## src/rtl/uart_pkg.sv

```systemverilog
// Shared types and legal parameter ranges for the UART transmit path.
package uart_pkg;

  typedef enum logic [2:0] {
    TX_IDLE       = 3'b000,
    TX_START_BIT  = 3'b001,
    TX_DATA_BIT   = 3'b010,
    TX_PARITY_BIT = 3'b011,
    TX_STOP_BIT   = 3'b100
  } tx_state_t;

  localparam int DATA_BITS_MIN  = 5;
  localparam int DATA_BITS_MAX  = 9;
  localparam int STOP_BITS_MIN  = 1;
  localparam int STOP_BITS_MAX  = 2;
  localparam int OVERSAMPLE_MIN = 2;

endpackage

```

## src/rtl/uart_bit_timer.sv

```systemverilog
// Oversample tick counter: counts 0..OVERSAMPLE-1, flags the last tick of a bit,
// and restarts from zero whenever i_clear is high.
module uart_bit_timer #(
  parameter int OVERSAMPLE = 16
) (
  input  logic clk,
  input  logic rst_n,
  input  logic i_clear,
  output logic o_bit_end
);

  localparam int CNT_W = $clog2(OVERSAMPLE);
  localparam logic [CNT_W-1:0] LAST_TICK = CNT_W'(OVERSAMPLE - 1);

  logic [CNT_W-1:0] r_tick;

  // NOTE: sequential state is updated with <= so every flop samples pre-edge values.
  always_ff @(posedge clk or negedge rst_n) begin
    if (!rst_n) begin
      r_tick <= '0;
    end else if (i_clear || o_bit_end) begin
      r_tick <= '0;
    end else begin
      r_tick <= r_tick + CNT_W'(1);
    end
  end

  assign o_bit_end = (r_tick == LAST_TICK);

endmodule

```

## src/rtl/uart_tx_engine.sv

```systemverilog
// UART transmit engine: start bit, LSB-first data, optional parity, 1-2 stop bits.
// Parity stage is present only when UART_TX_PARITY_EN is defined.
module uart_tx_engine
  import uart_pkg::*;
#(
  parameter int DATA_BITS  = 8,
  parameter int OVERSAMPLE = 16,
  parameter int STOP_BITS  = 1
) (
  input  logic                 Baud_Clk,
  input  logic                 Reset,
  input  logic                 Tx_start,
  input  logic [DATA_BITS-1:0] Tx_data,
  input  logic                 Parity_odd,
  output logic                 Tx_ready,
  output logic                 Tx_busy,
  output logic                 Tx_done,
  output logic                 Tx_serial
);

  localparam int BIT_CNT_W = $clog2(DATA_BITS + 1);

  if (DATA_BITS < DATA_BITS_MIN || DATA_BITS > DATA_BITS_MAX ||
      STOP_BITS < STOP_BITS_MIN || STOP_BITS > STOP_BITS_MAX ||
      OVERSAMPLE < OVERSAMPLE_MIN) begin : g_param_check
    $error("uart_tx_engine: illegal DATA_BITS, STOP_BITS or OVERSAMPLE");
  end

  tx_state_t            r_state, w_state_next;
  logic [DATA_BITS-1:0] r_shift, w_shift_next;
  logic [BIT_CNT_W-1:0] r_bit_cnt, w_bit_cnt_next;
  logic                 r_stop_cnt, w_stop_cnt_next;
  logic                 r_serial, w_serial_next;
  logic                 w_bit_end;
  logic                 w_timer_clear;
  logic                 w_done;
  logic                 w_accept;

  assign w_accept = (r_state == TX_IDLE) && Tx_start;

`ifdef UART_TX_PARITY_EN
  logic r_parity;

  // Parity is frozen at capture so later Tx_data/Parity_odd changes cannot alter it.
  always_ff @(posedge Baud_Clk or negedge Reset) begin
    if (!Reset) begin
      r_parity <= 1'b0;
    end else if (w_accept) begin
      r_parity <= (^Tx_data) ^ Parity_odd;
    end
  end
`else
  logic w_unused_parity_odd;
  assign w_unused_parity_odd = Parity_odd;
`endif

  // Every state entry restarts bit timing; IDLE holds the counter at zero.
  assign w_timer_clear = (w_state_next != r_state) || (r_state == TX_IDLE);

  uart_bit_timer #(
    .OVERSAMPLE (OVERSAMPLE)
  ) u_bit_timer (
    .clk       (Baud_Clk),
    .rst_n     (Reset),
    .i_clear   (w_timer_clear),
    .o_bit_end (w_bit_end)
  );

  // NOTE: every always_comb output gets a default first, so no path infers a latch.
  always_comb begin
    w_state_next    = r_state;
    w_shift_next    = r_shift;
    w_bit_cnt_next  = r_bit_cnt;
    w_stop_cnt_next = r_stop_cnt;
    w_done          = 1'b0;

    case (r_state)
      TX_IDLE: begin
        if (Tx_start) begin
          w_shift_next = Tx_data;
          w_state_next = TX_START_BIT;
        end
      end
      TX_START_BIT: begin
        if (w_bit_end) w_state_next = TX_DATA_BIT;
      end
      TX_DATA_BIT: begin
        if (w_bit_end) begin
          w_shift_next = r_shift >> 1;
          if (r_bit_cnt == BIT_CNT_W'(DATA_BITS - 1)) begin
            w_bit_cnt_next = '0;
`ifdef UART_TX_PARITY_EN
            w_state_next   = TX_PARITY_BIT;
`else
            w_state_next   = TX_STOP_BIT;
`endif
          end else begin
            w_bit_cnt_next = r_bit_cnt + BIT_CNT_W'(1);
          end
        end
      end
`ifdef UART_TX_PARITY_EN
      TX_PARITY_BIT: begin
        if (w_bit_end) w_state_next = TX_STOP_BIT;
      end
`endif
      TX_STOP_BIT: begin
        if (w_bit_end) begin
          if (r_stop_cnt == 1'(STOP_BITS - 1)) begin
            w_done          = 1'b1;
            w_stop_cnt_next = 1'b0;
            w_state_next    = TX_IDLE;
          end else begin
            w_stop_cnt_next = 1'b1;
          end
        end
      end
      default: begin
        w_state_next    = TX_IDLE;
        w_bit_cnt_next  = '0;
        w_stop_cnt_next = 1'b0;
      end
    endcase
  end

  // Line level is decoded from the next state so Tx_serial is a clean flop output.
  always_comb begin
    w_serial_next = 1'b1;
    case (w_state_next)
      TX_START_BIT:  w_serial_next = 1'b0;
      TX_DATA_BIT:   w_serial_next = w_shift_next[0];
`ifdef UART_TX_PARITY_EN
      TX_PARITY_BIT: w_serial_next = r_parity;
`endif
      default:       w_serial_next = 1'b1;
    endcase
  end

  always_ff @(posedge Baud_Clk or negedge Reset) begin
    if (!Reset) begin
      r_state    <= TX_IDLE;
      r_shift    <= '0;
      r_bit_cnt  <= '0;
      r_stop_cnt <= 1'b0;
      r_serial   <= 1'b1;
    end else begin
      r_state    <= w_state_next;
      r_shift    <= w_shift_next;
      r_bit_cnt  <= w_bit_cnt_next;
      r_stop_cnt <= w_stop_cnt_next;
      r_serial   <= w_serial_next;
    end
  end

  assign Tx_ready  = (r_state == TX_IDLE);
  assign Tx_busy   = ~Tx_ready;
  assign Tx_done   = w_done;
  assign Tx_serial = r_serial;

endmodule
```

## config.mk

```make
export PLATFORM = asap7
export DESIGN_NAME = uart_tx_engine
export DESIGN_NICKNAME = d
export VERILOG_FILES = /design/src/rtl/uart_pkg.sv /design/src/rtl/uart_bit_timer.sv /design/src/rtl/uart_tx_engine.sv
export SDC_FILE = /design/constraint.sdc
export NUM_CORES = 1
export LEC_CHECK = 0
export CORE_UTILIZATION = 54
export CORNER = WC
export DETAILED_ROUTE_END_ITERATION = 16
export DONT_BUFFER_PORTS = 1
export PLACE_DENSITY = 0.74
export SYNTH_ARGS = -nofsm -noshare
export SYNTH_HDL_FRONTEND = slang
export SYNTH_SLANG_ARGS = --single-unit
```

## constraint.sdc

```tcl
# times in ps, capacitances in fF
create_clock -name Baud_Clk -period 360 [get_ports Baud_Clk]
set_input_delay 72 -clock Baud_Clk [delete_from_list [all_inputs] [get_ports Baud_Clk]]
set_output_delay 72 -clock Baud_Clk [all_outputs]
set_load 3 [all_outputs]
```

## asap7_excerpts/config.mk

```make
# Some lines of asap7/config.mk
# A value set with ?= is a default, which the design's own settings replace.
export DONT_USE_CELLS          = *x1p*_ASAP7* *xp*_ASAP7*
export DONT_USE_CELLS          += SDF* ICG*
export PLACE_DENSITY ?= 0.60
export MIN_ROUTING_LAYER       ?= M2
export MIN_CLK_ROUTING_LAYER   ?= M4
export MAX_ROUTING_LAYER       ?= M7
```

## asap7_excerpts/tech.lef

```lef
# Some lines of asap7/lef/asap7_tech_1x_201209.lef
LAYER M2
  TYPE ROUTING ;
  DIRECTION HORIZONTAL ;
  WIDTH 0.018 ;
  PITCH 0.045 0.036 ;
END M2
LAYER M3
  TYPE ROUTING ;
  DIRECTION VERTICAL ;
  PITCH 0.036 ;
  WIDTH 0.018 ;
END M3
LAYER M4
  TYPE ROUTING ;
  DIRECTION HORIZONTAL ;
  PITCH 0.048 ;
  WIDTH 0.024 ;
END M4
LAYER M5
  TYPE ROUTING ;
  DIRECTION VERTICAL ;
  PITCH 0.048 ;
  WIDTH 0.024 ;
END M5
LAYER M6
  TYPE ROUTING ;
  DIRECTION HORIZONTAL ;
  PITCH 0.064 ;
  WIDTH 0.032 ;
END M6
LAYER M7
  TYPE ROUTING ;
  DIRECTION VERTICAL ;
  PITCH 0.064 ;
  WIDTH 0.032 ;
  TYPE ROUTING ;
  DIRECTION VERTICAL ;
END M7
# Some lines of asap7/lef/asap7sc7p5t_28_R_1x_220121a.lef
SITE asap7sc7p5t
  CLASS CORE ;
  SIZE 0.054 BY 0.270 ;
END asap7sc7p5t
```

## asap7_excerpts/setRC.tcl

```tcl
# Some lines of asap7/setRC.tcl
# kohm/um and fF/um, for estimates until the routed wires are extracted.
set_layer_rc -layer M2 -resistance 4.62311E-02 -capacitance 1.84542E-01
set_layer_rc -layer M3 -resistance 3.63251E-02 -capacitance 1.53955E-01
set_layer_rc -layer M4 -resistance 2.03083E-02 -capacitance 1.89434E-01
set_layer_rc -layer M5 -resistance 1.93005E-02 -capacitance 1.71593E-01
set_layer_rc -layer M6 -resistance 1.18619E-02 -capacitance 1.76146E-01
set_layer_rc -layer M7 -resistance 1.25311E-02 -capacitance 1.47030E-01
set_wire_rc -signal -resistance 3.23151E-02 -capacitance 1.73323E-01
set_wire_rc -clock -resistance 5.13971E-02 -capacitance 1.44549E-01
```

## asap7_excerpts/cells.lib

```liberty
/* An excerpt, not the whole library; the values are those that the flow read. It holds, for a
   selection of cell families, the type with the most instances after synthesis of run 1. It also
   covers part of the worst setup path after layout of run 1. Some of that path's arcs have their
   delay table, with only the index points near the path's slews and loads. The other tables are
   samples, cut to their first index points. All files have the units and conditions of the first.
   Other cells, attributes and tables are omitted. */
/* asap7/lib/NLDM/asap7sc7p5t_AO_RVT_SS_nldm_211120.lib.gz */
library (asap7sc7p5t_AO_RVT_SS_nldm_211120) {
  delay_model : table_lookup;
  capacitive_load_unit (1,ff);
  leakage_power_unit : "1pW";
  time_unit : "1ps";
  voltage_unit : "1V";
  input_threshold_pct_fall : 50;
  input_threshold_pct_rise : 50;
  nom_temperature : 100;
  nom_voltage : 0.63;
  output_threshold_pct_fall : 50;
  output_threshold_pct_rise : 50;
  slew_lower_threshold_pct_fall : 10;
  slew_lower_threshold_pct_rise : 10;
  slew_upper_threshold_pct_fall : 90;
  slew_upper_threshold_pct_rise : 90;
  operating_conditions (PVT_0P63V_100C) {
    process : 1;
    temperature : 100;
    voltage : 0.63;
  }
  cell (AO21x1_ASAP7_75t_R) {
    area : 0.08748;
    leakage_power () {
      value : 1595.57;
    }
    pin (Y) {
      direction : output;
      function : "(A1 * A2) + (B)";
    }
    pin (A1) {
      direction : input;
      capacitance : 0.514506;
    }
    pin (A2) {
      direction : input;
      capacitance : 0.528252;
    }
    pin (B) {
      direction : input;
      capacitance : 0.529141;
    }
  }
}
/* asap7/lib/NLDM/asap7sc7p5t_INVBUF_RVT_SS_nldm_220122.lib.gz */
library (asap7sc7p5t_INVBUF_RVT_SS_nldm_211120) {
  lu_table_template (delay_template_7x7_x1) {
    variable_1 : input_net_transition;
    variable_2 : total_output_net_capacitance;
  }
  cell (BUFx2_ASAP7_75t_R) {
    area : 0.0729;
    leakage_power () {
      value : 1885.9;
    }
    pin (Y) {
      direction : output;
      function : "A";
    }
    pin (A) {
      direction : input;
      capacitance : 0.5065;
    }
  }
  cell (BUFx3_ASAP7_75t_R) {
    area : 0.08748;
    pin (Y) {
      direction : output;
      function : "A";
      timing () {
        related_pin : "A";
        timing_sense : positive_unate;
        timing_type : combinational;
        cell_fall (delay_template_7x7_x1) {
          index_1 ("20, 40, 80");
          index_2 ("2.88, 5.76");
          values ( \
            "33.4763, 39.1304", \
            "40.4033, 46.0787", \
            "51.3206, 57.2445" \
          );
        }
      }
    }
    pin (A) {
      direction : input;
      capacitance : 0.587707;
    }
  }
  cell (INVx1_ASAP7_75t_R) {
    area : 0.04374;
    leakage_power () {
      value : 707.158;
    }
    pin (Y) {
      direction : output;
      function : "!A";
    }
    pin (A) {
      direction : input;
      capacitance : 0.578766;
    }
  }
}
/* asap7/lib/NLDM/asap7sc7p5t_SEQ_RVT_SS_nldm_220123.lib */
library (asap7sc7p5t_SEQ_RVT_SS_nldm_220123) {
  lu_table_template (delay_template_7x7) {
    variable_1 : input_net_transition;
    variable_2 : total_output_net_capacitance;
  }
  power_lut_template (passive_power_template_7x1) {
    variable_1 : input_transition_time;
  }
  cell (DFFASRHQNx1_ASAP7_75t_R) {
    area : 0.37908;
    leakage_power () {
      value : 4004.39;
    }
    pin (QN) {
      direction : output;
      function : "IQN";
      timing () {
        related_pin : "CLK";
        timing_sense : non_unate;
        timing_type : rising_edge;
        cell_fall (delay_template_7x7) {
          index_1 ("20, 40, 80");
          index_2 ("0.72, 1.44");
          values ( \
            "85.879, 95.2297", \
            "92.7843, 102.134", \
            "103.8, 113.186" \
          );
        }
      }
    }
    pin (CLK) {
      direction : input;
      capacitance : 0.433982;
      internal_power () {
        when : "(!D * !RESETN * !SETN * !QN)";
        rise_power (passive_power_template_7x1) {
          index_1 ("5, 10, 20");
          values ( \
            "0.212268, 0.210696, 0.208206" \
          );
        }
      }
    }
    pin (D) {
      direction : input;
      capacitance : 0.527811;
    }
    pin (RESETN) {
      direction : input;
      capacitance : 0.704025;
    }
    pin (SETN) {
      direction : input;
      capacitance : 1.02641;
    }
    ff (IQN,IQNN) {
      clear : "!SETN";
      clocked_on : "CLK";
      next_state : "!D";
      preset : "!RESETN";
    }
  }
}
/* asap7/lib/NLDM/asap7sc7p5t_SIMPLE_RVT_SS_nldm_211120.lib.gz */
library (asap7sc7p5t_SIMPLE_RVT_SS_nldm_211120) {
  lu_table_template (delay_template_7x7_x1) {
    variable_1 : input_net_transition;
    variable_2 : total_output_net_capacitance;
  }
  cell (AND2x4_ASAP7_75t_R) {
    area : 0.1458;
    pin (Y) {
      direction : output;
      function : "(A * B)";
      timing () {
        related_pin : "B";
        timing_sense : positive_unate;
        timing_type : combinational;
        cell_rise (delay_template_7x7_x1) {
          index_1 ("20, 40");
          index_2 ("2.88, 5.76, 11.52");
          values ( \
            "31.7077, 37.3114, 47.2811", \
            "37.8685, 43.4613, 53.421" \
          );
        }
      }
    }
    pin (A) {
      direction : input;
      capacitance : 0.952813;
    }
    pin (B) {
      direction : input;
      capacitance : 0.914873;
    }
  }
  cell (AND3x1_ASAP7_75t_R) {
    area : 0.08748;
    leakage_power () {
      value : 1507.8;
    }
    pin (Y) {
      direction : output;
      function : "(A * B * C)";
    }
    pin (A) {
      direction : input;
      capacitance : 0.548668;
    }
    pin (B) {
      direction : input;
      capacitance : 0.511133;
    }
    pin (C) {
      direction : input;
      capacitance : 0.510343;
    }
  }
  cell (AND4x2_ASAP7_75t_R) {
    area : 0.11664;
    pin (Y) {
      direction : output;
      function : "(A * B * C * D)";
      timing () {
        related_pin : "C";
        timing_sense : positive_unate;
        timing_type : combinational;
        cell_rise (delay_template_7x7_x1) {
          index_1 ("10, 20, 40");
          index_2 ("2.88, 5.76");
          values ( \
            "60.1475, 72.2193", \
            "62.2487, 74.3308", \
            "66.2032, 78.2131" \
          );
        }
      }
    }
    pin (A) {
      direction : input;
      capacitance : 0.551918;
    }
    pin (B) {
      direction : input;
      capacitance : 0.510145;
    }
    pin (C) {
      direction : input;
      capacitance : 0.506516;
    }
    pin (D) {
      direction : input;
      capacitance : 0.524189;
    }
  }
  cell (NOR3x2_ASAP7_75t_R) {
    area : 0.2916;
    pin (Y) {
      direction : output;
      function : "(!A * !B * !C)";
      timing () {
        related_pin : "B";
        timing_sense : negative_unate;
        timing_type : combinational;
        cell_rise (delay_template_7x7_x1) {
          index_1 ("10, 20, 40");
          index_2 ("1.44, 2.88");
          values ( \
            "18.5067, 23.2497", \
            "21.0559, 25.8162", \
            "24.7078, 30.2821" \
          );
        }
      }
    }
    pin (A) {
      direction : input;
      capacitance : 2.50344;
    }
    pin (B) {
      direction : input;
      capacitance : 2.43679;
    }
    pin (C) {
      direction : input;
      capacitance : 2.24021;
    }
  }
}
```

Word-level counts from Yosys, hierarchy flattened --
Cells that the tools add are included.
Cells by class: $add $sub $neg 2, equality and inequality tests 11, mux-type cells 21, bitwise logic cells 3, reductions and logical operators 9
Operators with widths (number):
- $mux W3 | 6
- $mux W8 | 2
- $pmux W8 S2 | 1
- $mux W4 | 3
- $pmux W3 S4 | 1
- $add A4 B1 Y4 const B | 2
- $pmux W4 S2 | 1
- $eq A3 B1 Y1 const B | 2
- $eq A3 B2 Y1 const B | 2
- $reduce_or A3 Y1 | 2
- $mux W1 | 5
- $eq A4 B3 Y1 const B | 1
- $eq A4 B4 Y1 const B | 1
- $ne A2 B1 Y1 const B | 2
- $pmux W1 S2 | 2
- $reduce_and A2 Y1 | 2
- $eq A3 B3 Y1 const B | 1
- $logic_not A3 Y1 | 1
- $ne A3 B3 Y1 | 1
- $not A1 Y1 | 3
- $reduce_and A3 Y1 | 1
- $logic_or A1 B1 Y1 | 2
- $ne A2 B2 Y1 const B | 1
- $reduce_bool A2 Y1 | 1
Word-level totals: bits in registers 21, output and inout port bits 4, logic and storage cells 53

Logic depth before layout (Yosys ltp) --
Gate-level depths: netlist of run 1.
depth after elaboration 8, depth in mapped cells 6, depth with buffers taken out 4

Modules after synthesis --
Synthesis of run 1 repeated with hierarchy kept, for this count alone.
Second synthesis, totals: cells, all modules 113, area total of the unflattened synthesis 16.811 um^2
By module, submodules not included:
- uart_tx_engine | instances 1, cells each 95, area an instance 13.764 um^2
- uart_bit_timer | instances 1, cells each 18, area an instance 3.047 um^2

Worst setup path after synthesis of run 1 --
No wires, ideal clock.
kind flip-flop to flip-flop, from register u_bit_timer.r_tick[1], to register r_serial, in the netlist Tx_serial, setup time 36.4 ps, arrival time 355.3 ps, setup slack -31.7 ps, cell stages (with the launch flop) 6, buffers on the path 1, cells stage by stage DFFASRHQNx1 OR4x1 OR4x1 AO32x1 BUFx3 AOI21x1
Between the ends: word-level cells in the longest chain between the ends 5, elaborated cells on any way between the ends 10, classes of those cells eq/ne (3); mux (7)
Ends and longest elaborated chain:
- start, declared | line uart_bit_timer.sv:15 | logic [CNT_W-1:0] r_tick;
- start signal, assigned | line uart_bit_timer.sv:24 | r_tick <= r_tick + CNT_W'(1);
- $eq A4 B4 Y1 (*) | line uart_bit_timer.sv:28 | assign o_bit_end = (r_tick == LAST_TICK);
- $mux W3 (on tied branches) | line uart_tx_engine.sv:108, uart_tx_engine.sv:85, uart_tx_engine.sv:88
- $pmux W3 S4 (*) | line uart_tx_engine.sv:77 | case (r_state)
- net w_state_next[1] | line uart_tx_engine.sv:29 | tx_state_t r_state, w_state_next;
- $eq A3 B2 Y1 / $eq A3 B1 Y1 (equally long branches) | line uart_tx_engine.sv:129 | case (w_state_next)
- $pmux W1 S2 (*) | line uart_tx_engine.sv:129
- net w_serial_next | line uart_tx_engine.sv:33 | logic r_serial, w_serial_next;
- end signal, assigned | line uart_tx_engine.sv:151 | r_serial <= w_serial_next;
- end, declared | line uart_tx_engine.sv:33
The timed path passes the listed nets; every way through them passes the cells marked *. The select of a mux whose other input is x is not followed. A chain may end at the register's enable or synchronous reset.

Worst setup path after layout of run 1 --
from register u_bit_timer.r_tick[2], to output port Tx_done
Between the ends: word-level cells in the longest chain between the ends 3
Ends and longest elaborated chain:
- $eq A4 B4 Y1 | line uart_bit_timer.sv:28
- $mux W1 | line uart_tx_engine.sv:108 | if (w_bit_end) begin
- $mux W1 | line uart_tx_engine.sv:77
- end, declared | line uart_tx_engine.sv:17 | output logic Tx_done,
Every way passes these cells.

The excerpt's cells in the synthesized netlist of run 1 --
Instances and area:
- DFFASRHQNx1 | number 21, area 7.961 um^2
- INVx1 | number 19, area 0.831 um^2
- AND3x1 | number 9, area 0.787 um^2
- AO21x1 | number 8, area 0.700 um^2
- BUFx2 | number 6, area 0.437 um^2
- BUFx3 | number 1, area 0.087 um^2
- types not in the excerpt (22) | number 48, area 5.365 um^2
- total | number 112, area 16.169 um^2

Slew, load and delay along the final worst setup path of run 1 --
Extracted parasitics: loads include the wires, and delays are computed at the effective capacitance, not at the whole load.
Start of the path: kind flip-flop to output port, launch clock arrival 70.7 ps
Arcs:
- DFFASRHQNx1 | arc CLK to QN, edges rise to fall, wire delay to the input 0.0 ps, input slew 55.3 ps, output load 1.31 fF, cell delay 104.6 ps, output arrival 175.3 ps
- BUFx3 | arc A to Y, edges fall to fall, wire delay to the input 0.1 ps, input slew 42.7 ps, output load 3.15 fF, cell delay 41.6 ps, output arrival 217.0 ps
- NOR3x2 | arc B to Y, edges fall to rise, wire delay to the input 0.3 ps, input slew 18.9 ps, output load 1.65 fF, cell delay 21.4 ps, output arrival 238.7 ps
- AND2x4 | arc B to Y, edges rise to rise, wire delay to the input 0.1 ps, input slew 24.9 ps, output load 1.31 fF, cell delay 30.1 ps, output arrival 269.0 ps
- AND4x2 | arc C to Y, edges rise to rise, wire delay to the input 0.1 ps, input slew 12.7 ps, output load 3.47 fF, cell delay 63.0 ps, output arrival 332.1 ps
End of the path: arrival time 332.6 ps, required time 288.0 ps, setup slack -44.6 ps

==> impl_metrics.toml, run 1 <==
[timing]
max_freq_ghz = 2.47
worst_slew_pin_slew_ps = 135
slew_violations = 0
post-route-period-util_pct = 112
final_hold_viol_count = 0
setup_ws_ps = -44.6
skew_ps = 7.23
finalCriticalPeriod_ps = 405
setup_viol = 13
maxSlewHeadroom_pct = 57.9
timing.hold.ws_ps = 3.17
rsz0062_at_grt = "true"

[pwr]
peakVddDrop_v = 0.00661
p_clk_share_pct = 14.6
p_sw_share_pct = 34.4
leakagePower_uw = 0.208
seqPwrFrac_pct = 34.9
power_frac_comb_pct = 50.5
intPower_uw = 146
p_per_area_nw_per_um2 = 10800
power.switching_uw = 76.8

[synth]
synth_xor_xnor_area_share_pct = 1.98
yosysWarningCount = 1
synth_seq_area_share_pct = 49.2
synth-adder-area-share_pct = 0.812
yosys.area_share.simple_pct = 20.7
synth-compound-area-share_pct = 17.7
syn-cell-area_um2 = 16.2
synth_top_area_cell = "DFFASRHQNx1"
yosysMostFrequentCell = "DFFASRHQNx1"
ys_async_sr_fraction_pct = 100
synth_cells = 112
synth.area.top_cells = "DFFASRHQNx1 49%, AO221x1 6.3%, INVx1 5.1%"
avgSynthCellArea_um2 = 0.144
synth_comb_area_leader = "simple AND/OR/NAND/NOR gates"
ys_top_cells_by_count = "21 x DFFASRHQNx1, 19 x INVx1, 9 x AND3x1"
synth_flop_cell = "DFFASRHQNx1"
synth_top_cell_area_share_pct = 49.2
synth-seq-cells = 21
netlist-cell-type-count = 28

[run_status]
status = "complete, but fails checks"
violations = "negative setup slack"

[setup_path]
cp.arrival_ps = 333
critical_path_class = "flip-flop to primary output"
crit_fanout = 2
crit_chain = "BUFx3 -> NOR3x2 -> AND2x4 -> AND4x2"
slowest_delay_ps = 105
slowest_stage = "DFFASRHQNx1"
critical_path_required_ps = 288
end_kind = "primary output"
worstSetupStartpointType = "flip-flop"

[placement]
gp_congestion = 0.496
dp_hpwl_um = 206
place_ws_ps = 3.63
io_buffer_count = 0

[floorplan]
die-area_um2 = 55.8
die_w_um = 7.47
core_region_area_um2 = 27.7
die_height_um = 7.47
start_util_pct = 58.4
ioPinCount = 16
rows = 19

[global_routing]
gr-total-overflow = 0
grt_max_degree = 22
grt_first_pass_wirelength_um = 466
grt_pass1_vias = 1085
grtUsageTotal_pct = 6.46

[clock_network]
cts_tree = "built"
h-tree-depth = 1
cts_buffer_depth = 2
cts_root_buf = "BUFx2"
cts_sinks = 21
clock_latency_ps = 71
cts_made_buffers = 3
clkSlewWorstSetupHoldPaths_ps = 57

[worst_hold_path]
hp-class = "input pin to flip-flop"

[cells_and_area]
num_antenna_cells = 0
area_growth_pct = 28.2
drive_gt1_share_pct = 37.6
num-nets-final = 170

[drt]
vias = 1223
wirelength_um = 302
drc = 0
viasPerCell = 6.27
wl_per_cell_um = 1.55
firstDrtPassIters = 3
postRouteAntennaNets = 0
drt_iter0_markers = 12

[flow_run]
max_cap_viol_count = 0
-- through the flow --
stage / util, % / instance area, µm² / TNS, ps / power (µW) / instances
floorplan: - / 17.1 / -146 / 159 / 132
finish: 74.8 / 20.7 / -368 / 223 / 195
CTS: 73.0 / 20.2 / -252 / 217 / 191
detailed placement: 66.3 / 18.4 / 0 / 168 / 174
global placement: 66.3 / 18.4 / 0 / 166 / 174
global route: 74.8 / 20.7 / -471 / 229 / 195
-- layout make-up --
class,count,area (µm²)
clock buffers,4,0.423
well taps,38,1.11
tie cells,21,0.919
inverters,19,0.889
fillers,138,6.97
flip-flops and latches,21,7.96
repair buffers,29,2.30
multi-input cells,63,7.13
-- flip-flops by register name, summed over array words and instances, names as in the netlist --
name / cells
Tx_serial: 1
r_bit_cnt: 4
r_shift: 8
r_state: 3
r_stop_cnt: 1
u_bit_timer.r_tick: 4
-- cell usage in the layout (no fill, tap or decap), drive strengths merged --
cell type  count
BUF           33
DFFASRHQN     21
TIEHI         21
INV           19
AND3           9
AO21           8
AO221          7
AND2           7
OA21           3
NOR2           3
OR4            3
AND4           3
OR2            2
AO32           2
NAND2          2
XOR2           2
OA211          2
AND5           2
OR5            2
NOR3           1
OR3            1
OAI21          1
AOI21          1
AO22           1
MAJ            1
-- worst max-delay path, delay by kind of cell (launching register included) --
kind                   cells  cell delay (ps)
AND/OR/NAND/NOR            3              115
flip-flops                 1              105
buffers and inverters      1               42
-- repair_timing --
item | 4_1_cts | 5_1_grt
pin swaps | 6 | 4
endpoints found under the hold margin | 22 | 2
gates resized for setup | 17 | 6
endpoints found under the setup margin | 9 | 15
setup buffers | 11 | 2
hold buffers | 2 | 2
-- layer usage --
layer	track usage, %	share of wire [%]	vias to the layer above	wire [µm]
M1	-	-	457	-
M2	13.8	33	666	99
M3	12.7	50	88	151
M4	2.25	12	12	36
M5	2.96	4.6	0	14
M6	0	0	0	0
M7	0	0	-	0
-- final timing paths --
kind | start | endpoint | slack (ps) | depth (start not counted)
max | u_bit_timer.r_tick[2] | Tx_done | -45 | 4
min | Tx_data[4] | r_shift[4] | 3 | 1
max reg2reg | u_bit_timer.r_tick[2] | Tx_serial | -34 | 7
min reg2reg | r_stop_cnt | r_stop_cnt | 95 | 1
max in group asynchronous | Reset | Tx_serial | 280 | 1
min in group asynchronous | Reset | r_state[0] | 8 | 1
-- power by group through the flow --
stage	Clock, µW	Sequential, µW	Combinational (µW)
final	32.5	78.0	113
after global routing	33.8	78.9	116
after CTS	32.7	77.9	107
after detailed placement	0	79.9	88.2
after global placement	0	79.4	87.0
after floorplan	0	81.4	77.7
-- logic make-up after synthesis --
group / Yosys count
compound gates: 25
fa+ha+maj: 1
xor+xnor: 2
flops: 21
simple gates: 35
other cells: 1
buf+inv: 27
Note: power is estimated with default switching activity, not from simulation.
==> run 2, diff against run 1 <==
--- a/config.mk
+++ b/config.mk
@@ -7,9 +7,11 @@
 export LEC_CHECK = 0
 export CORE_UTILIZATION = 54
 export CORNER = WC
+export CTS_CLUSTER_SIZE = 16
 export DETAILED_ROUTE_END_ITERATION = 16
 export DONT_BUFFER_PORTS = 1
 export PLACE_DENSITY = 0.74
+export REMOVE_ABC_BUFFERS = 1
 export SYNTH_ARGS = -nofsm -noshare
 export SYNTH_HDL_FRONTEND = slang
 export SYNTH_SLANG_ARGS = --single-unit
==> run 2 against run 1 <==
  * The run still ends with negative setup slack unresolved
  * Highest routed layer unchanged
  * Fmax hardly changed
  * Sequential share of layout area is 0.40 points lower
  * Critical path depth unchanged
==> impl_metrics.toml, run 2 (synthesis results as in run 1) <==
[run_status]
status = "complete, but fails checks"
violations = "negative setup slack"

[setup_path]
r2r_cells = 5
worstSetupStartpointType = "flip-flop"
slowest_stage = "DFFASRHQNx1"
critical_path_class = "flip-flop to primary output"
crit_family = "simple AND/OR/NAND/NOR gates"
reg2reg_slack_ps = -40
end_kind = "primary output"
cp.arrival_ps = 333
r2r-end = "Tx_serial"
crit_chain = "BUFx3 -> NOR3x2 -> AND2x4 -> AND4x2"
timing.rr.start = "u_bit_timer.r_tick[2]"
critical_path_required_ps = 288
crit_fanout = 2
critPathBufInv = 1
slowest_delay_ps = 106

[drt]
wl_per_cell_um = 1.56
viasPerCell = 6.11
top_layer_used = "M5"
drc = 0
drt_iter0_markers = 53
wl_m3_um = 148
wirelength_m2_um = 113
m4_length_um = 32
postRouteAntennaNets = 0
firstDrtPassIters = 3
vias = 1209
wirelength_um = 309

[pwr]
total_power_uw = 224
leakagePower_uw = 0.215
power_frac_comb_pct = 50.8
p_clk_share_pct = 14.4
p_per_area_nw_per_um2 = 10700
power.switching_uw = 76.8
p_sw_share_pct = 34.3
seqPwrFrac_pct = 34.8
peakVddDrop_v = 0.00635
intPower_uw = 147

[placement]
place_ws_ps = 1.53
numPlacedInstances = 175
dpl_cell_area_um2 = 18.4
gp_congestion = 0.494
io_buffer_count = 0
dp_hpwl_um = 208

[cells_and_area]
post-route-cell-area_um2 = 21.0
final_cell_mix = "26 x BUFx2, 21 x DFFASRHQNx1, 21 x TIEHIx1"
num-nets-final = 173
largest-register = "r_shift"
multi_input_area_um2 = 7.00
final_common_cell = "BUFx2"
drive_gt1_share_pct = 38.1
num_antenna_cells = 0
fill_cells = 126
largest_reg_flops = 8
instances_no_fill = 198
register_area_um2 = 7.96
reg_top3 = "r_shift: 8 flops, r_bit_cnt: 4 flops, u_bit_timer.r_tick: 4 flops"
area_growth_pct = 29.6

[timing]
slew_violations = 0
rsz0062_at_grt = "true"
setup_ws_ps = -44.9
skew_ps = 7.09
maxSlewHeadroom_pct = 56.4
worst_slew_pin_slew_ps = 140
setup_viol = 14
max_freq_ghz = 2.47
post-route-period-util_pct = 112
finalCriticalPeriod_ps = 405
final_hold_viol_count = 0

[floorplan]
die_w_um = 7.47
die_height_um = 7.47
rows = 19
start_util_pct = 58.4
core_region_area_um2 = 27.7
ioPinCount = 16
die-area_um2 = 55.8

[worst_hold_path]
hp-class = "input pin to flip-flop"
whs_endpoint = "r_shift[2]"
worstHoldStart = "Tx_data[2]"
holdPathStages = 1

[global_routing]
grt_first_pass_wirelength_um = 491
grt_max_degree = 22
gr-total-overflow = 0
grtUsageTotal_pct = 6.71
grt_pass1_vias = 1125

[clock_network]
cts_made_buffers = 3
h-tree-depth = 1
cts_buffer_depth = 2
cts_tree = "built"
cts_sinks = 21
clkSlewWorstSetupHoldPaths_ps = 57
clock_latency_ps = 70
cts_root_buf = "BUFx2"

[flow_run]
max_cap_viol_count = 0
## run 2: cell count changes in the layout (fill, tap and decap cells not counted), sizes merged
cell / before / now
BUF: 33 / 36
## run 2: worst max-delay path by stage
stage                     startpoint        end  slack [ps]  cells after the start
4_1_cts        u_bit_timer.r_tick[0]    Tx_done         -40                      4
2_1_floorplan  u_bit_timer.r_tick[0]  Tx_serial         -31                      4
3_5_place_dp   u_bit_timer.r_tick[0]  Tx_serial           2                      4
6_report       u_bit_timer.r_tick[2]    Tx_done         -45                      4
5_1_grt        u_bit_timer.r_tick[2]    Tx_done         -56                      4
3_3_place_gp   u_bit_timer.r_tick[0]  Tx_serial           3                      4
## run 2: per-stage QoR
stage | util [%] | hold slack, ps | TNS (ps)
2_1_floorplan | - | 29.2 | -190
3_3_place_gp | 66.5 | 32.2 | 0
4_1_cts | 74.0 | 3.52 | -282
5_1_grt | 75.6 | 1.42 | -545
6_report | 75.6 | 3.94 | -416
3_5_place_dp | 66.5 | 32.4 | 0
## run 2: layer usage
metal  track usage (%)  up-vias
M7                   0        -
M1                   -      463
M3                13.3       74
M4                1.81       12
M5                2.81        0
M2                15.0      660
M6                   0        0
## run 2: power by group through the flow
stage	registers, µW	logic [µW]	clock network [µW]
after global placement	79.4	86.5	0
after global routing	78.8	119	33.9
after detailed placement	79.7	88.2	0
final	77.9	114	32.3
after CTS	77.8	107	32.5
after floorplan	86.2	65.1	0
## run 2: worst reg2reg max path: stages, from the launching register on
cell,delay (ps)
DFFASRHQNx1,106
BUFx2,38
OR4x1,74
OR5x1,76
OA211x2,61
AOI21x1,20
## run 2: repair_timing
item	CTS	global route
endpoints found under the hold margin	22	0
gates cloned	0	0
hold buffers	2	0
resized for setup	13	10
setup endpoints to repair	5	19
setup buffers	15	2
pin swaps	11	4
## run 2: area by class of cell
cell class              count  area share [%]
inverters                  19            4.31
clock buffers               4            2.02
tie cells                  21            4.38
flip-flops and latches     21            38.0
repair buffers             32            12.6
multi-input cells          63            33.4
well taps                  38            5.29
==> run 3, diff against run 2 <==
--- a/config.mk
+++ b/config.mk
@@ -5,12 +5,12 @@
 export SDC_FILE = /design/constraint.sdc
 export NUM_CORES = 1
 export LEC_CHECK = 0
-export CORE_UTILIZATION = 54
+export BUFFER_PORTS_ARGS = -buffer_cell BUFx3_ASAP7_75t_R
+export CORE_UTILIZATION = 51
 export CORNER = WC
 export CTS_CLUSTER_SIZE = 16
 export DETAILED_ROUTE_END_ITERATION = 16
-export DONT_BUFFER_PORTS = 1
-export PLACE_DENSITY = 0.74
+export PLACE_DENSITY = 0.76
 export REMOVE_ABC_BUFFERS = 1
 export SYNTH_ARGS = -nofsm -noshare
 export SYNTH_HDL_FRONTEND = slang
==> run 3 against run 2 <==
  * The flow still finishes with violations (negative setup slack)
  * Final cell count rose by 4.0%
  * Cell area rose by 1.4%
  * Sequential share of layout area fell by 0.52 points
==> impl_metrics.toml, run 3 (synthesis results as in run 1) <==
[run_status]
status = "complete, but fails checks"
violations = "negative setup slack"

[setup_path]
end_kind = "primary output"
timing.rr.start = "u_bit_timer.r_tick[0]"
reg2reg_slack_ps = -45
slowest_stage = "DFFASRHQNx1"
crit_fanout = 2
crit_chain = "BUFx3 -> NOR3x2 -> AND2x4 -> AND4x1 -> BUFx3"
cp-startpoint = "u_bit_timer.r_tick[2]"
cp.depth = 5
critical_path_class = "flip-flop to primary output"
critPathBufInv = 2
worstSetupStartpointType = "flip-flop"
r2r_cells = 5
critical_path_required_ps = 288
slowest_delay_ps = 106
crit_family = "flip-flops"
cp.arrival_ps = 346
cp_common_cell = "BUFx3"

[floorplan]
ioPinCount = 16
start_util_pct = 53.8
core_region_area_um2 = 30.0
rows = 20
die_w_um = 7.63
die-area_um2 = 58.2
die_height_um = 7.63

[placement]
io_buffer_count = 14
gp_congestion = 0.492
dp_hpwl_um = 225
dpl_cell_area_um2 = 19.8

[pwr]
p_sw_share_pct = 33.9
total_power_uw = 224
peakVddDrop_v = 0.00631
power.switching_uw = 76.1
leakagePower_uw = 0.212
seqPwrFrac_pct = 35.8
intPower_uw = 148
power_frac_comb_pct = 49.9
p_clk_share_pct = 14.4
p_per_area_nw_per_um2 = 10600

[drt]
vias = 1254
wirelength_um = 297
firstDrtPassIters = 4
drt_iter0_markers = 35
wl_per_cell_um = 1.44
viasPerCell = 6.09
postRouteAntennaNets = 0
drc = 0

[global_routing]
grt_pass1_vias = 1129
grt_max_degree = 22
grtUsageTotal_pct = 6.45
grt_first_pass_wirelength_um = 485
gr-total-overflow = 0

[clock_network]
clkSlewWorstSetupHoldPaths_ps = 54
cts_root_buf = "BUFx2"
cts_sinks = 21
cts_tree = "built"
cts_buffer_depth = 2
h-tree-depth = 1
cts_made_buffers = 3
clock_latency_ps = 70

[cells_and_area]
largest_reg_flops = 8
drive_gt1_share_pct = 38.0
area_growth_pct = 31.4
final_cell_mix = "21 x DFFASRHQNx1, 21 x TIEHIx1, 21 x BUFx2"
num-nets-final = 179
num_antenna_cells = 0
reg_top3 = "r_shift: 8 flops, r_bit_cnt: 4 flops, u_bit_timer.r_tick: 4 flops"
largest-register = "r_shift"
post-route-cell-area_um2 = 21.2

[timing]
setup_viol = 15
setup_ws_ps = -58.2
max_freq_ghz = 2.39
worst_slew_pin_slew_ps = 103
final_hold_viol_count = 0
slew_violations = 0
maxSlewHeadroom_pct = 67.9
post-route-period-util_pct = 116
skew_ps = 6.16
rsz0062_at_grt = "true"
finalCriticalPeriod_ps = 418

[flow_run]
max_cap_viol_count = 0

[worst_hold_path]
hp-class = "input pin to asynchronous set/reset pin"
==> run 3: cell types whose count changed in the layout (fill, tap and decap cells not counted) <==
cell,previous run,this run
BUFx3,6,20
BUFx2,26,21
BUFx6f,3,0
AND3x1,7,9
INVx1,16,18
AND3x2,1,0
AND3x4,1,0
AND4x1,2,3
AND4x2,1,0
AO22x1,1,0
AO22x2,0,1
INVx2,2,1
INVx4,1,0
==> run 3: cell type report <==
| class | count | area [µm²] |
|---|---|---|
| clock buffer | 4 | 0.423 |
| fill | 156 | 8.79 |
| inverter | 19 | 0.846 |
| multi-input combinational | 63 | 6.87 |
| sequential | 21 | 7.96 |
| tap | 40 | 1.17 |
| tie | 21 | 0.919 |
| timing repair buffer | 38 | 3.06 |
==> run 3: path summary, 6_finish.rpt <==
kind | to
setup / recovery | Tx_done
setup reg to reg | r_shift[6]
max in group asynchronous | Tx_serial
hold reg to reg | r_bit_cnt[3]
min in group Baud_Clk | r_shift[7]
hold / removal | r_bit_cnt[2]
==> run 3: worst reg2reg max path: cells and delay by family, from the launching register on <==
family	cells	stage delay (ps)
flip-flops	1	104
AO/OA/AOI/OAI	1	44
AND/OR/NAND/NOR	3	216
buffers and inverters	1	38
==> run 3: per-stage QoR <==
stage	TNS, ps	hold WS (ps)	instances	setup slack [ps]	util, %
finish	-496	19.9	206	-58.2	70.7
global route	-591	16.3	206	-70.0	70.7
CTS	-351	21.0	203	-58.4	69.8
detailed placement	-1.69	88.0	192	-1.69	65.9
global placement	0	87.4	192	1.40	65.9
floorplan	-190	29.2	124	-31.0	-
==> run 3: per-layer routing <==
metal  wire (µm)  GRT usage (%)
M7             0              0
M6             0              0
M5            11           2.38
M4            34           2.12
M3           144           12.8
M2           106           14.4
==> run 3: power groups by stage <==
stage	logic, µW	registers, µW	clock network [µW]
finish	112	80.2	32.2
global route	116	81.4	34.1
CTS	108	80.3	32.2
detailed placement	95.8	81.7	0
global placement	93.2	81.2	0
floorplan	65.1	86.2	0
==> run 3: timing repair <==
action	in CTS	in global routing
hold endpoints to repair	20	0
setup buffers	6	3
cloned	0	0
setup endpoints to repair	11	16
resized for setup	7	2
pin swaps	10	4
hold buffers	1	0
